**config.mk**
```make
export PLATFORM = asap7
export DESIGN_NAME = trigger_coincidence_scheduler
export DESIGN_NICKNAME = d
export VERILOG_FILES = /design/src/rtl/trigger_coincidence_scheduler.sv
export SDC_FILE = /design/constraint.sdc
export NUM_CORES = 1
export LEC_CHECK = 0
export BUFFER_PORTS_ARGS = -buffer_cell BUFx2_ASAP7_75t_R
export CORE_MARGIN = 1
export CORE_UTILIZATION = 40
export CORNER = TC
export DETAILED_ROUTE_END_ITERATION = 8
export GPL_TIMING_DRIVEN = 0
export PLACE_DENSITY = 0.62
export SETUP_SLACK_MARGIN = 10.0
export SYNTH_ARGS = -nofsm -noshare
export SYNTH_HDL_FRONTEND = slang
export SYNTH_SLANG_ARGS = --single-unit
```
**constraint.sdc**
```tcl
# times in ps, capacitances in fF
create_clock -name clk -period 6440 [get_ports clk]
set_input_delay 644 -clock clk [delete_from_list [all_inputs] [get_ports clk]]
set_output_delay 644 -clock clk [all_outputs]
set_load 1 [all_outputs]
```
**src/rtl/trigger_coincidence_scheduler.sv**
```systemverilog
// trigger_coincidence_scheduler
// Gathers per-board threshold decisions over a fixed coincidence window.
// When at least MIN_HITS distinct boards fire inside the window, it issues one
// trigger request carrying the earliest time stamp and the hit mask. The
// request goes to the DRAM controller over a valid/ready handshake. Each
// accepted trigger is followed by a holdoff dead time.
module trigger_coincidence_scheduler #(
    parameter int NUM_CH   = 8,
    parameter int TS_WIDTH = 16,
    parameter int WINDOW   = 8,
    parameter int MIN_HITS = 2,
    parameter int HOLDOFF  = 64
) (
    input  logic                       clk,
    input  logic                       rst,
    input  logic                       trig_enable,
    input  logic [NUM_CH-1:0]          decision,
    input  logic [NUM_CH*TS_WIDTH-1:0] time_stamp,
    output logic                       trigger_valid,
    input  logic                       trigger_ready,
    output logic [TS_WIDTH-1:0]        trigger_time_stamp,
    output logic [NUM_CH-1:0]          trigger_hit_mask,
    output logic                       busy,
    output logic [15:0]                reject_count,
    output logic [15:0]                drop_count
);

    // One down-counter serves both the window and the holdoff, so it is
    // sized for the larger of the two reload values.
    localparam int CNT_MAX = ((HOLDOFF - 1) > (WINDOW - 2)) ? (HOLDOFF - 1) : (WINDOW - 2);
    localparam int CNT_W   = (CNT_MAX < 1) ? 1 : $clog2(CNT_MAX + 1);
    localparam int POP_W   = $clog2(NUM_CH + 1);

    typedef enum logic [1:0] {
        ST_IDLE    = 2'd0,
        ST_COLLECT = 2'd1,
        ST_ISSUE   = 2'd2,
        ST_HOLDOFF = 2'd3
    } state_t;

    state_t                 state_r, state_next_s;
    logic [CNT_W-1:0]       cnt_r, cnt_next_s;
    logic [NUM_CH-1:0]      mask_r, mask_next_s;
    logic [TS_WIDTH-1:0]    earliest_r, earliest_next_s;

    logic                   new_any_s;
    logic [TS_WIDTH-1:0]    new_min_s;
    logic [NUM_CH-1:0]      merged_mask_s;
    logic [TS_WIDTH-1:0]    merged_min_s;
    logic                   inc_reject_s;
    logic                   inc_drop_s;
    logic                   load_out_s;

    // Wrap-aware ordering: a is earlier than b when (a - b) mod 2^W is negative.
    function automatic logic is_earlier(input logic [TS_WIDTH-1:0] a,
                                        input logic [TS_WIDTH-1:0] b);
        logic [TS_WIDTH-1:0] diff;
        diff = a - b;
        return diff[TS_WIDTH-1];
    endfunction

    // Earliest stamp among this cycle's asserted channels. Only a strictly
    // earlier stamp replaces the current best, so the lower index wins ties.
    function automatic logic [TS_WIDTH-1:0] scan_min(input logic [NUM_CH-1:0]          dec,
                                                     input logic [NUM_CH*TS_WIDTH-1:0] ts);
        logic [TS_WIDTH-1:0] best;
        logic [TS_WIDTH-1:0] cand;
        logic                found;
        best  = '0;
        found = 1'b0;
        for (int n = 0; n < NUM_CH; n++) begin
            cand = ts[n*TS_WIDTH +: TS_WIDTH];
            if (dec[n] && (!found || is_earlier(cand, best))) begin
                best  = cand;
                found = 1'b1;
            end
        end
        return best;
    endfunction

    // Number of distinct channels set in a hit mask.
    function automatic logic [POP_W-1:0] popcount(input logic [NUM_CH-1:0] m);
        logic [POP_W-1:0] total;
        total = '0;
        for (int n = 0; n < NUM_CH; n++) begin
            total = total + POP_W'(m[n]);
        end
        return total;
    endfunction

    // Saturating increment for the 16-bit event counters.
    function automatic logic [15:0] sat_inc(input logic [15:0] v);
        return (v == 16'hFFFF) ? v : (v + 16'd1);
    endfunction

    // Next-state, counter, accumulation and event-flag logic.
    always_comb begin
        state_next_s    = state_r;
        cnt_next_s      = cnt_r;
        mask_next_s     = mask_r;
        earliest_next_s = earliest_r;
        inc_reject_s    = 1'b0;
        inc_drop_s      = 1'b0;
        load_out_s      = 1'b0;

        new_any_s     = |decision;
        new_min_s     = scan_min(decision, time_stamp);
        merged_mask_s = mask_r | decision;
        merged_min_s  = (new_any_s && is_earlier(new_min_s, earliest_r)) ? new_min_s : earliest_r;

        case (state_r)
            ST_IDLE: begin
                if (trig_enable && new_any_s) begin
                    state_next_s    = ST_COLLECT;
                    mask_next_s     = decision;
                    earliest_next_s = new_min_s;
                    cnt_next_s      = CNT_W'(WINDOW - 2);
                end else begin
                    state_next_s = ST_IDLE;
                end
            end
            ST_COLLECT: begin
                mask_next_s     = merged_mask_s;
                earliest_next_s = merged_min_s;
                if (cnt_r == '0) begin
                    if (popcount(merged_mask_s) >= POP_W'(MIN_HITS)) begin
                        state_next_s = ST_ISSUE;
                        load_out_s   = 1'b1;
                    end else begin
                        state_next_s = ST_IDLE;
                        inc_reject_s = 1'b1;
                    end
                end else begin
                    cnt_next_s = cnt_r - CNT_W'(1);
                end
            end
            ST_ISSUE: begin
                inc_drop_s = new_any_s;
                if (trigger_valid && trigger_ready) begin
                    state_next_s = ST_HOLDOFF;
                    cnt_next_s   = CNT_W'(HOLDOFF - 1);
                end else begin
                    state_next_s = ST_ISSUE;
                end
            end
            ST_HOLDOFF: begin
                inc_drop_s = new_any_s;
                if (cnt_r == '0) begin
                    state_next_s = ST_IDLE;
                end else begin
                    cnt_next_s = cnt_r - CNT_W'(1);
                end
            end
            default: begin
                state_next_s = ST_IDLE;
            end
        endcase
    end

    // State, accumulators and all outputs are registered; outputs follow the next state.
    always_ff @(posedge clk) begin
        if (rst) begin
            state_r            <= ST_IDLE;
            cnt_r              <= '0;
            mask_r             <= '0;
            earliest_r         <= '0;
            trigger_valid      <= 1'b0;
            trigger_time_stamp <= '0;
            trigger_hit_mask   <= '0;
            busy               <= 1'b0;
            reject_count       <= 16'h0000;
            drop_count         <= 16'h0000;
        end else begin
            state_r       <= state_next_s;
            cnt_r         <= cnt_next_s;
            mask_r        <= mask_next_s;
            earliest_r    <= earliest_next_s;
            trigger_valid <= (state_next_s == ST_ISSUE);
            busy          <= (state_next_s != ST_IDLE);
            if (load_out_s) begin
                trigger_time_stamp <= merged_min_s;
                trigger_hit_mask   <= merged_mask_s;
            end else begin
                trigger_time_stamp <= trigger_time_stamp;
                trigger_hit_mask   <= trigger_hit_mask;
            end
            if (inc_reject_s) begin
                reject_count <= sat_inc(reject_count);
            end else begin
                reject_count <= reject_count;
            end
            if (inc_drop_s) begin
                drop_count <= sat_inc(drop_count);
            end else begin
                drop_count <= drop_count;
            end
        end
    end

endmodule

```
After elaboration in Yosys (flattened, before gate mapping) --
Cells that the tools add are included.
Storage, ports and cells: bits in registers 90, bits of input ports 140, output and inout port bits 58, word-level logic and storage cells 113
Cells by class: add/sub/neg operators 18, order comparisons 1, eq/ne operators 9, mux-type cells 37, bitwise operators 3, reductions and logical operators 35
Operators with widths (number):
- $mux W16 | 10
- $sub A16 B16 Y16 | 8
- $add A16 B1 Y16 const B | 2
- $eq A16 B16 Y1 const B | 2
- $pmux W16 S2 | 1
- $mux W6 | 3
- $pmux W6 S3 | 1
- $add A4 B1 Y4 | 4
- $mux W1 | 16
- $pmux W8 S2 | 1
- $logic_and A1 B1 Y1 | 10
- $mux W8 | 1
- $or A8 B8 Y8 | 1
- $pmux W2 S4 | 1
- $reduce_or A8 Y1 | 1
- $logic_not A1 Y1 | 7
- $logic_or A1 B1 Y1 | 7
- $eq A2 B2 Y1 const B | 3
- $logic_not A6 Y1 | 1
- $mux W2 | 3
- $ne A2 B2 Y1 const B | 3
- $reduce_and A2 Y1 | 3
- $sub A6 B1 Y6 const B | 1
- $add A3 B1 Y4 | 1
- 9 further kinds | 12

Logic depth before layout (Yosys ltp) --
Gate-level depths: netlist of run 1.
depth in word-level cells 33, gate-level depth with buffers 70, depth with buffers taken out 51

Worst setup path after synthesis of run 1 --
No wires, ideal clock.
kind input to register, from input time_stamp[13], to register trigger_time_stamp[15], setup time 20.6 ps, arrival time 2590.5 ps, data required time 6419.4 ps, slack 3828.9 ps, stages 65, buffers on the path 14, cells stage by stage BUFx3 > INVx1 > OA21x2 > AO221x1 > AO221x1 > OR2x2 > OA33x2 > AND3x1 > BUFx6f > AO22x1 > MAJx2 > OA211x2 > OR4x1 > NAND3x1 > BUFx3 > BUFx4f > AO21x1 > OA21x2 > (+29 left out) > OR5x1 > OA211x2 > OR5x1 > OR4x1 > OA21x2 > OR3x1 > BUFx3 > AND3x1 > BUFx6f > OA21x2 > AO22x1 > OR5x1 > OR5x1 > AO21x1 > NAND2x2 > BUFx3 > OR3x1 > AND4x1
Between the ends: longest elaborated chain between the ends 32, elaborated cells on any way between the ends 44, classes of those cells add/sub (8); mux (15); reduce/logical (21)
RTL lines:
- start: declaration | line 18 | input logic [NUM_CH*TS_WIDTH-1:0] time_stamp,
- $mux W16 (*) | line 73 | if (dec[n] && (!found || is_earlier(cand, best))) begin
- $sub A16 B16 Y16 | line 58 | diff = a - b;
- $logic_or A1 B1 Y1 | line 73
- $logic_and A1 B1 Y1 | line 73
- $mux W16 / $mux W1 (equally long branches) | line 73
- $sub A16 B16 Y16 / $logic_not A1 Y1 (equally long branches) | line 58, 73
- $logic_or A1 B1 Y1 | line 73
- $logic_and A1 B1 Y1 | line 73
- (+16 left out)
- $mux W16 / $mux W1 (equally long branches) | line 73
- $sub A16 B16 Y16 / $logic_not A1 Y1 (equally long branches) | line 58, 73
- $logic_or A1 B1 Y1 | line 73
- $logic_and A1 B1 Y1 | line 73
- $mux W16 (*) | line 73
- $sub A16 B16 Y16 | line 58
- $logic_and A1 B1 Y1 | line 109 | merged_min_s = (new_any_s && is_earlier(new_min_s, earliest_r)) ? new_min_s : earliest_r;
- $mux W16 (*) | line 109
- end signal: assignment | line 181 | trigger_time_stamp <= merged_min_s;
- end signal: assignment | line 184 | trigger_time_stamp <= trigger_time_stamp;
- end: declaration | line 21 | output logic [TS_WIDTH-1:0] trigger_time_stamp,
Every way passes the cells marked *; elsewhere a longest branch is shown, timed or not. A chain may end at the register's enable or synchronous reset.

Worst setup path after layout of run 1 --
from input decision[0], to register earliest_r[6]
Between the ends: longest elaborated chain between the ends 33, elaborated cells on any way between the ends 52, classes of those cells add/sub (8); eq/ne (1); mux (18); reduce/logical (25)
RTL lines:
- start: declaration | line 17 | input logic [NUM_CH-1:0] decision,
- $mux W16 / $mux W1 (equally long branches) | line 73
- $sub A16 B16 Y16 / $logic_not A1 Y1 (equally long branches) | line 58, 73
- $logic_or A1 B1 Y1 | line 73
- $logic_and A1 B1 Y1 | line 73
- $mux W16 / $mux W1 (equally long branches) | line 73
- $sub A16 B16 Y16 / $logic_not A1 Y1 (equally long branches) | line 58, 73
- $logic_or A1 B1 Y1 | line 73
- $logic_and A1 B1 Y1 | line 73
- (+17 left out)
- $sub A16 B16 Y16 / $logic_not A1 Y1 (equally long branches) | line 58, 73
- $logic_or A1 B1 Y1 | line 73
- $logic_and A1 B1 Y1 | line 73
- $mux W16 | line 73
- $sub A16 B16 Y16 | line 58
- $logic_and A1 B1 Y1 | line 109
- $mux W16 | line 109
- $pmux W16 S2 | line 111 | case (state_r)
- end signal: assignment | line 177 | earliest_r <= earliest_next_s;
- end: declaration | line 44 | logic [TS_WIDTH-1:0] earliest_r, earliest_next_s;
Several ways; a longest one is shown, not always the timed one. The select of a mux whose other input is x is not followed.

==> results of run 1 <==
==> worst reg2reg max path, stage delays in order, from the launching register on <==
cell	delay, ps
DFFHQNx1	68
AND2x2	31
AND3x1	34
AND2x2	27
AND3x1	45
OA211x2	36
NAND2x1	14
OR3x1	46
OR3x1	52
OR3x1	43
OR2x2	31
XNOR2x2	30
AND2x2	19
==> flip-flops by register name (all words and copies together), names as in the netlist <==
register,flops
trigger_hit_mask,8
cnt_r,6
trigger_valid,1
busy,1
state_r,2
mask_r,8
earliest_r,16
reject_count,16
trigger_time_stamp,16
drop_count,16
==> logic make-up (layout without fill, tap and decap cells) <==
kind of cell / Yosys count / count (layout) / synth area share
xor gates and xnor gates: 47 / 47 / 0.0430
adders and majority gates: 27 / 27 / 0.0202
and+or+nand+nor: 620 / 620 / 0.337
DFF: 90 / 90 / 0.150
buffers and inverters: 297 / 496 / 0.0990
AOI/OAI and AO/OA: 489 / 489 / 0.351
==> worst max-delay path by stage <==
stage                         startpoint                                  end  slack (ps)  cells past startpoint
after global routing         decision[0]           earliest_r[6]$_SDFFE_PP0P_        3674                     65
after global placement       decision[0]           earliest_r[6]$_SDFFE_PP0P_        3676                     66
after CTS                    decision[0]           earliest_r[6]$_SDFFE_PP0P_        3740                     66
after floorplan           time_stamp[13]  trigger_time_stamp[15]$_SDFFE_PP0P_        3829                     65
after detailed placement     decision[0]           earliest_r[6]$_SDFFE_PP0P_        3671                     66
final                        decision[0]           earliest_r[6]$_SDFFE_PP0P_        3720                     66
==> layout by cell type (no fill, tap or decap), types with 75 or more instances in the layout <==
cell type / synthesis / routed
BUFx2: 52 / 235
INVx1: 204 / 204
NAND2x1: 102 / 102
AO21x1: 90 / 90
DFFHQNx1: 90 / 90
OR3x1: 83 / 83
NOR2x1: 82 / 82
AND2x2: 78 / 78
AND3x1: 75 / 75
==> per-stage QoR <==
stage                     instance area, µm²  hold slack, ps  utilization
after floorplan                          175            57.1            -
after global placement                   193            59.3        0.444
after detailed placement                 193            61.7        0.444
after CTS                                196            61.5        0.450
after global routing                     196            62.5        0.450
final                                    196            60.5        0.450
==> routing by layer <==
metal	vias to the layer above	routed length, µm	share of wire	global-route usage
M7	-	0	0	0
M6	0	0	0	0
M5	0	122	0.026	0.0185
M4	128	420	0.088	0.0230
M3	890	2370	0.50	0.223
M2	8499	1840	0.39	0.244
M1	6051	-	-	-
==> area by class of cell <==
type | count | area (µm²)
fillers | 2391 | 239
clock buffers | 12 | 1.91
clock inverters | 4 | 0.627
inverters | 205 | 8.98
plain buffers | 92 | 8.37
multi-input cells | 1183 | 132
flip-flops and latches | 90 | 26.2
well taps | 154 | 4.49
repair buffers | 183 | 13.3
==> power groups by stage <==
stage | registers, mW | logic (mW) | clock network, mW
finish | 0.0240 | 0.139 | 0.0127
global route | 0.0242 | 0.145 | 0.0132
CTS | 0.0240 | 0.138 | 0.0127
detailed placement | 0.0248 | 0.138 | 0
global placement | 0.0248 | 0.137 | 0
floorplan | 0.0244 | 0.120 | 0
==> results.py, run 1 <==
metrics = {
    "outcome": {
        "outcome": "complete, no violations",
    },
    "placement": {
        "dpl_worst_slack_ps": 3671,
        "placed_cells": 1907,
        "dp_hpwl_um": 4040,
        "gp_congestion": 0.582,
        "numPortBuffers": 183,
    },
    "detailed_routing": {
        "vias_per_cell": 8.10,
        "ant_nets": 0,
        "wl_per_cell_um": 2.47,
        "drc": 0,
        "first_iter_violations": 344,
        "via_count": 15600,
        "routed_wl_um": 4760,
        "firstDrtPassIters": 4,
    },
    "worst_setup_path": {
        "crit_top_cell": "AO21x1",
        "reg2reg_depth": 12,
        "cp_num_buf_inv": 16,
        "crit_required_ps": 6494,
        "r2r_end": "reject_count[13]$_SDFFE_PP0P_",
        "worst-setup-path-type": "primary input to register",
        "slowest_delay_ps": 56,
        "slowest_stage": "OR5x1",
        "rr_startpoint": "cnt_r[0]$_SDFFE_PP0P_",
        "end_kind": "register",
        "path_delay_family": "simple AND/OR/NAND/NOR gates",
        "start_kind": "primary input",
        "rrSetupSlack_ps": 5955,
        "path_max_fanout": 10,
        "arrival_ps": 2774,
    },
    "synthesis": {
        "ys_seq_area_frac": 0.150,
        "yosys-top-cells-area": "DFFHQNx1, INVx1, NAND2x1",
        "synthArstFlopShare": 0,
        "ys_top_cells_by_count": "INVx1, NAND2x1, AO21x1, DFFHQNx1, OR3x1",
        "synth.most_common_cell": "INVx1",
        "synth-seq-cells": 90,
        "postSynthCellCount": 1570,
        "yosysTopAreaCell": "DFFHQNx1",
        "postSynthAreaPerCell_um2": 0.112,
        "syn-num-nets": 1710,
        "synth-main-ff-cell": "DFFHQNx1",
        "yosys_warnings": 1,
        "syn_area_um2": 175,
        "synth_cell_types": 47,
        "yosysTopAreaCellShare": 0.150,
    },
    "min_path": {
        "min_from": "drop_count[15]$_SDFFE_PP0P_",
        "hold_end": "drop_count[15]$_SDFFE_PP0P_",
        "holdPathStages": 1,
        "hp-class": "register to register",
    },
    "timing": {
        "worst_pin_slew_ps": 109,
        "fmax_mhz": 368,
        "finalSetupTns_ps": 0,
        "worst_slack_ps": 3720,
        "setup_viol": 0,
        "relSlewSlack": 0.660,
        "hold_viol_final": 0,
        "fin_crit_ps": 2720,
        "slew_violations": 0,
        "skew_ps": 6.05,
        "min_period_over_period": 0.422,
        "rsz0062_at_grt": "no",
    },
    "die": {
        "die_w_um": 22.9,
        "ios": 198,
        "rows": 77,
        "core_area_um2": 434,
        "die_h_um": 22.9,
        "die_area_um2": 526,
        "initial_core_util": 0.403,
    },
    "final_layout": {
        "final_nets": 1904,
        "instances_no_fill": 1923,
        "area_growth_pct": 11.6,
        "antenna_cells": 0,
        "drive_gt1_frac": 0.397,
    },
    "clock_tree": {
        "cts_made_buffers": 9,
        "cts_resized": 0,
        "clkSlewWorstSetupHoldPaths_ps": 29,
        "cts.sinks": 90,
        "root_buffer": "BUFx4",
        "htreeDepth": 3,
        "cts_tree": "built",
        "cts_setup_buffers": 0,
        "insertion_delay_ps": 68,
        "cts_buffer_depth": 2,
        "postCtsHoldBufs": 0,
    },
    "power_and_ir_drop": {
        "netSwitchingFraction": 0.462,
        "finalPower_mw": 0.176,
        "pwr-share-seq": 0.137,
        "switchingPower_mw": 0.0811,
        "p_int_mw": 0.0944,
        "p_comb_frac": 0.791,
        "clkPwrFrac": 0.072,
        "p_per_area_nw_per_um2": 898,
        "leakage_nw": 157,
        "ir_worst_vdd_v": 0.000403,
    },
    "grt": {
        "grt.total_usage": 0.105,
        "overflow": 0,
        "grt_max_degree": 17,
        "grt_pass1_wl_um": 7330,
        "grt_pass1_vias": 14000,
    },
    "run": {
        "drv_cap": 0,
    },
}
Note: power is estimated with default switching activity, not from simulation.
==> inputs of run 2 (changes only) <==
--- a/config.mk
+++ b/config.mk
@@ -11,7 +11,7 @@
 export CORNER = TC
 export DETAILED_ROUTE_END_ITERATION = 8
 export GPL_TIMING_DRIVEN = 0
-export PLACE_DENSITY = 0.62
+export PLACE_DENSITY = 0.64
 export SETUP_SLACK_MARGIN = 10.0
 export SYNTH_ARGS = -nofsm -noshare
 export SYNTH_HDL_FRONTEND = slang
==> constraint.sdc (replaced) <==
# times in ps, capacitances in fF
create_clock -name clk -period 2210 [get_ports clk]
set_input_delay 221 -clock clk [delete_from_list [all_inputs] [get_ports clk]]
set_output_delay 221 -clock clk [all_outputs]
set_load 1 [all_outputs]
==> results.py, run 2 (synthesized netlist as in run 1, its figures left out) <==
metrics = {
    "outcome": {
        "outcome": "complete, no violations",
    },
    "final_layout": {
        "final_nets": 1989,
        "final-seq-area_um2": 26.2,
        "drive_gt1_frac": 0.443,
        "area_growth_pct": 18.2,
        "layout_common_cells": "BUFx2, INVx1, NAND2x1",
        "final_area_um2": 207,
        "fillers": 2322,
        "multi_input_area_um2": 133,
        "antenna_cells": 0,
        "final_common_cell": "BUFx2",
    },
    "timing": {
        "worst_pin_slew_ps": 85.5,
        "relSlewSlack": 0.733,
        "fin_crit_ps": 2201,
        "skew_ps": 6.00,
        "worst_hold_slack_ps": 59.8,
        "rsz0062_at_grt": "yes",
        "slew_violations": 0,
        "fmax_mhz": 454,
        "hold_viol_final": 0,
        "min_period_over_period": 0.996,
        "setup_viol": 0,
    },
    "worst_setup_path": {
        "path_max_fanout": 8,
        "slowest_delay_ps": 55,
        "slowest_stage": "OR5x1",
        "worst-setup-path-type": "primary input to register",
        "crit_required_ps": 2271,
        "cp_num_buf_inv": 18,
        "crit_top_cell": "BUFx6f",
        "start_kind": "primary input",
        "path_delay_family": "simple AND/OR/NAND/NOR gates",
        "arrival_ps": 2261,
        "end_kind": "register",
    },
    "detailed_routing": {
        "via_count": 16100,
        "first_iter_violations": 267,
        "drc": 0,
        "ant_nets": 0,
        "wl_per_cell_um": 2.47,
        "routed_wl_um": 4950,
        "firstDrtPassIters": 4,
        "vias_per_cell": 8.03,
    },
    "die": {
        "initial_core_util": 0.403,
        "die_area_um2": 526,
        "core_area_um2": 434,
        "rows": 77,
        "die_h_um": 22.9,
        "die_w_um": 22.9,
        "ios": 198,
    },
    "min_path": {
        "hp-class": "register to register",
    },
    "clock_tree": {
        "cts.sinks": 90,
        "root_buffer": "BUFx4",
        "cts_tree": "built",
        "cts_buffer_depth": 2,
        "cts_made_buffers": 9,
        "htreeDepth": 3,
        "clkSlewWorstSetupHoldPaths_ps": 29,
        "insertion_delay_ps": 67,
    },
    "grt": {
        "overflow": 0,
        "grt_pass1_vias": 14200,
        "grt_max_degree": 16,
        "grt_pass1_wl_um": 7350,
        "grt.total_usage": 0.106,
    },
    "power_and_ir_drop": {
        "leakage_nw": 175,
        "ir_worst_vdd_v": 0.00193,
        "finalPower_mw": 0.569,
        "p_per_area_nw_per_um2": 2740,
    },
    "placement": {
        "dp_hpwl_um": 4040,
        "postPlaceCellArea_um2": 193,
        "numPortBuffers": 183,
        "gp_congestion": 0.594,
    },
    "run": {
        "drv_cap": 0,
    },
}
run 2: cell count changes in the layout (fill, tap and decap cells not counted), moves of 4 or more:
cell,delta
AO21x1,-4
AO21x2,+4
AO22x1,-5
AO22x2,+5
BUFx12f,+6
BUFx2,-13
BUFx3,+66
BUFx4f,+6
BUFx6f,+19
INVx1,-9
INVx2,+9
run 2: per-stage QoR:
step	util	setup slack, ps	instances	setup TNS [ps]
floorplan	-	21.9	1570	0
global placement	0.444	-128	1907	-3770
detailed placement	0.444	-139	1907	-4038
CTS	0.457	11.1	1944	0
global route	0.477	-20.3	2007	-430
finish	0.477	9.37	2007	0
run 2: timing repair:
action,in CTS,in global routing
setup endpoints to repair,32,32
hold endpoints to repair,0,0
cloned,0,12
pin swaps,24,79
gates resized for setup,32,81
setup buffers,22,51
hold buffers,0,0
run 2: worst reg2reg max path, stage by stage (launching register included):
cell	delay, ps
DFFHQNx1	69
AND2x2	31
AND3x1	34
AND2x2	27
AND3x1	46
OA211x2	37
NAND2x1	14
OR3x1	47
OR3x1	52
OR3x1	43
OR2x2	31
XNOR2x2	30
AND2x2	19
run 2: area by class of cell:
| cell class | instances | area share |
|---|---|---|
| Inverter | 205 | 0.0440 |
| Timing Repair Buffer | 267 | 0.103 |
| Sequential cell | 90 | 0.127 |
| Tap cell | 154 | 0.0217 |
| Clock inverter | 3 | 0.00148 |
| Multi-Input combinational cell | 1184 | 0.644 |
| Buffer | 92 | 0.0498 |
| Clock buffer | 12 | 0.00922 |
run 2: worst paths after layout:
| kind | from | end | slack, ps | depth (start not counted) |
|---|---|---|---|---|
| min reg2reg | drop_count[15]$_SDFFE_PP0P_ | drop_count[15]$_SDFFE_PP0P_ | 60 | 1 |
| max | decision[0] | earliest_r[2]$_SDFFE_PP0P_ | 9 | 67 |
| min | drop_count[15]$_SDFFE_PP0P_ | drop_count[15]$_SDFFE_PP0P_ | 60 | 1 |
| max reg2reg | cnt_r[0]$_SDFFE_PP0P_ | reject_count[13]$_SDFFE_PP0P_ | 1721 | 12 |
run 2: report_power, final:
part / internal [mW] / total (mW) / leakage [nW] / switching, mW
clock: 0.0180 / 0.0355 / 3.03 / 0.0175
combinational: 0.236 / 0.463 / 152 / 0.227
sequential: 0.0629 / 0.0701 / 20.0 / 0.00716
total: 0.317 / 0.569 / 175 / 0.252
run 2: per-layer routing:
metal	part of all wire	track usage	wire length [µm]	vias to the layer above
M1	-	-	-	6216
M3	0.51	0.228	2520	980
M6	0	0	0	0
M4	0.098	0.0210	487	134
M7	0	0	0	-
M5	0.023	0.0166	115	2
M2	0.37	0.243	1830	8791
==> inputs of run 3 (changes only) <==
--- a/config.mk
+++ b/config.mk
@@ -6,13 +6,15 @@
 export NUM_CORES = 1
 export LEC_CHECK = 0
 export BUFFER_PORTS_ARGS = -buffer_cell BUFx2_ASAP7_75t_R
+export CORE_ASPECT_RATIO = 1.5
 export CORE_MARGIN = 1
 export CORE_UTILIZATION = 40
 export CORNER = TC
 export DETAILED_ROUTE_END_ITERATION = 8
 export GPL_TIMING_DRIVEN = 0
-export PLACE_DENSITY = 0.64
+export PLACE_DENSITY = 0.62
 export SETUP_SLACK_MARGIN = 10.0
+export SLEW_MARGIN = 10
 export SYNTH_ARGS = -nofsm -noshare
 export SYNTH_HDL_FRONTEND = slang
 export SYNTH_SLANG_ARGS = --single-unit
==> constraint.sdc (replaced) <==
# times in ps, capacitances in fF
create_clock -name clk -period 2410 [get_ports clk]
set_input_delay 241 -clock clk [delete_from_list [all_inputs] [get_ports clk]]
set_output_delay 241 -clock clk [all_outputs]
set_load 1 [all_outputs]
==> results.py, run 3 (synthesized netlist as in run 1, its figures left out) <==
metrics = {
    "worst_setup_path": {
        "arrival_ps": 2395,
        "path_delay_family": "compound AO/OA/AOI/OAI gates",
        "worst-setup-path-type": "primary input to register",
        "slowest_stage": "OR5x1",
        "startpoint": "decision[0]",
        "end_kind": "register",
        "crit_required_ps": 2453,
        "cp_num_buf_inv": 19,
        "path_max_fanout": 10,
        "rrSetupSlack_ps": 1921,
        "rr_startpoint": "cnt_r[0]$_SDFFE_PP0P_",
        "slowest_delay_ps": 58,
        "start_kind": "primary input",
    },
    "die": {
        "core_area_um2": 432,
        "die_h_um": 27.6,
        "initial_core_util": 0.406,
        "die_area_um2": 528,
        "ios": 198,
        "die_w_um": 19.1,
        "rows": 94,
    },
    "clock_tree": {
        "cts_buffer_depth": 2,
        "insertion_delay_ps": 58,
        "cts_made_buffers": 9,
        "clkSlewWorstSetupHoldPaths_ps": 20,
        "htreeDepth": 3,
        "cts_tree": "built",
        "postCtsHoldBufs": 0,
        "root_buffer": "BUFx8",
        "cts.sinks": 90,
    },
    "min_path": {
        "hp-class": "register to register",
        "min_from": "drop_count[15]$_SDFFE_PP0P_",
    },
    "grt": {
        "grt_pass1_wl_um": 7270,
        "use_m2": 0.198,
        "m4_usage": 0.0261,
        "grt_pass1_vias": 14200,
        "overflow": 0,
        "grt.total_usage": 0.108,
        "grt_use_m3": 0.260,
        "busiest_layer": "M3",
        "grt_max_degree": 18,
    },
    "timing": {
        "worst_slack_ps": 58.3,
        "slew_violations": 0,
        "fmax_mhz": 425,
        "setup_viol": 0,
        "worst_hold_slack_ps": 59.6,
        "rsz0062_at_grt": "no",
        "finalSetupTns_ps": 0,
        "worst_pin_slew_ps": 100,
        "relSlewSlack": 0.686,
        "min_period_over_period": 0.976,
        "fin_crit_ps": 2352,
        "hold_viol_final": 0,
        "skew_ps": 4.47,
    },
    "final_layout": {
        "finish.utilization": 0.458,
        "fillers": 2476,
        "final_common_cell": "BUFx2",
        "instances_no_fill": 1961,
        "antenna_cells": 0,
        "layout_common_cells": "BUFx2, INVx1, NAND2x1",
        "final_area_um2": 198,
        "drive_gt1_frac": 0.399,
        "area_growth_pct": 12.8,
        "final_nets": 1908,
    },
    "detailed_routing": {
        "drc": 0,
        "first_iter_violations": 322,
        "vias_per_cell": 7.69,
        "via_count": 15100,
        "ant_nets": 0,
        "wl_per_cell_um": 2.43,
        "routed_wl_um": 4770,
        "firstDrtPassIters": 4,
    },
    "placement": {
        "placed_cells": 1941,
        "dpl_worst_slack_ps": 4.26,
        "numPortBuffers": 183,
        "dp_hpwl_um": 4190,
        "postPlaceCellArea_um2": 194,
        "gp_congestion": 0.573,
    },
    "power_and_ir_drop": {
        "ir_worst_vdd_v": 0.000937,
        "leakage_nw": 158,
        "finalPower_mw": 0.476,
        "p_per_area_nw_per_um2": 2410,
    },
    "outcome": {
        "outcome": "complete, no violations",
    },
    "run": {
        "drv_cap": 0,
    },
}
run 3: path summary, 6_finish.rpt:
path,endpoint,cells past startpoint
worst min-delay path,drop_count[15]$_SDFFE_PP0P_,1
worst max-delay path,earliest_r[6]$_SDFFE_PP0P_,66
worst max register to register,reject_count[13]$_SDFFE_PP0P_,12
worst min register to register,drop_count[15]$_SDFFE_PP0P_,1
run 3: final cells by class:
type | count | area (µm²) | area share
repair buffers | 187 | 13.7 | 0.0696
multi-input cells | 1183 | 132 | 0.666
inverters | 205 | 8.98 | 0.0454
flip-flops and latches | 90 | 26.2 | 0.133
clock inverters | 5 | 1.04 | 0.00524
clock buffers | 11 | 2.08 | 0.0105
plain buffers | 92 | 8.37 | 0.0423
well taps | 188 | 5.48 | 0.0277
run 3: power by group:
| part | switching (mW) | leakage, nW | internal [mW] |
|---|---|---|---|
| clock | 0.0185 | 3.74 | 0.0189 |
| combinational | 0.194 | 135 | 0.180 |
| sequential | 0.00640 | 20.0 | 0.0579 |
run 3: repair_timing:
item | 4_1_cts | 5_1_grt
setup buffers | 0 | 4
setup endpoints to repair | 0 | 25
gates resized for setup | 0 | 1
run 3: per-layer routing:
metal | vias up | routed length [µm]
M1 | 6059 | -
M6 | 0 | 0
M3 | 718 | 2680
M2 | 8175 | 1500
M5 | 0 | 193
M7 | - | 0
M4 | 123 | 397
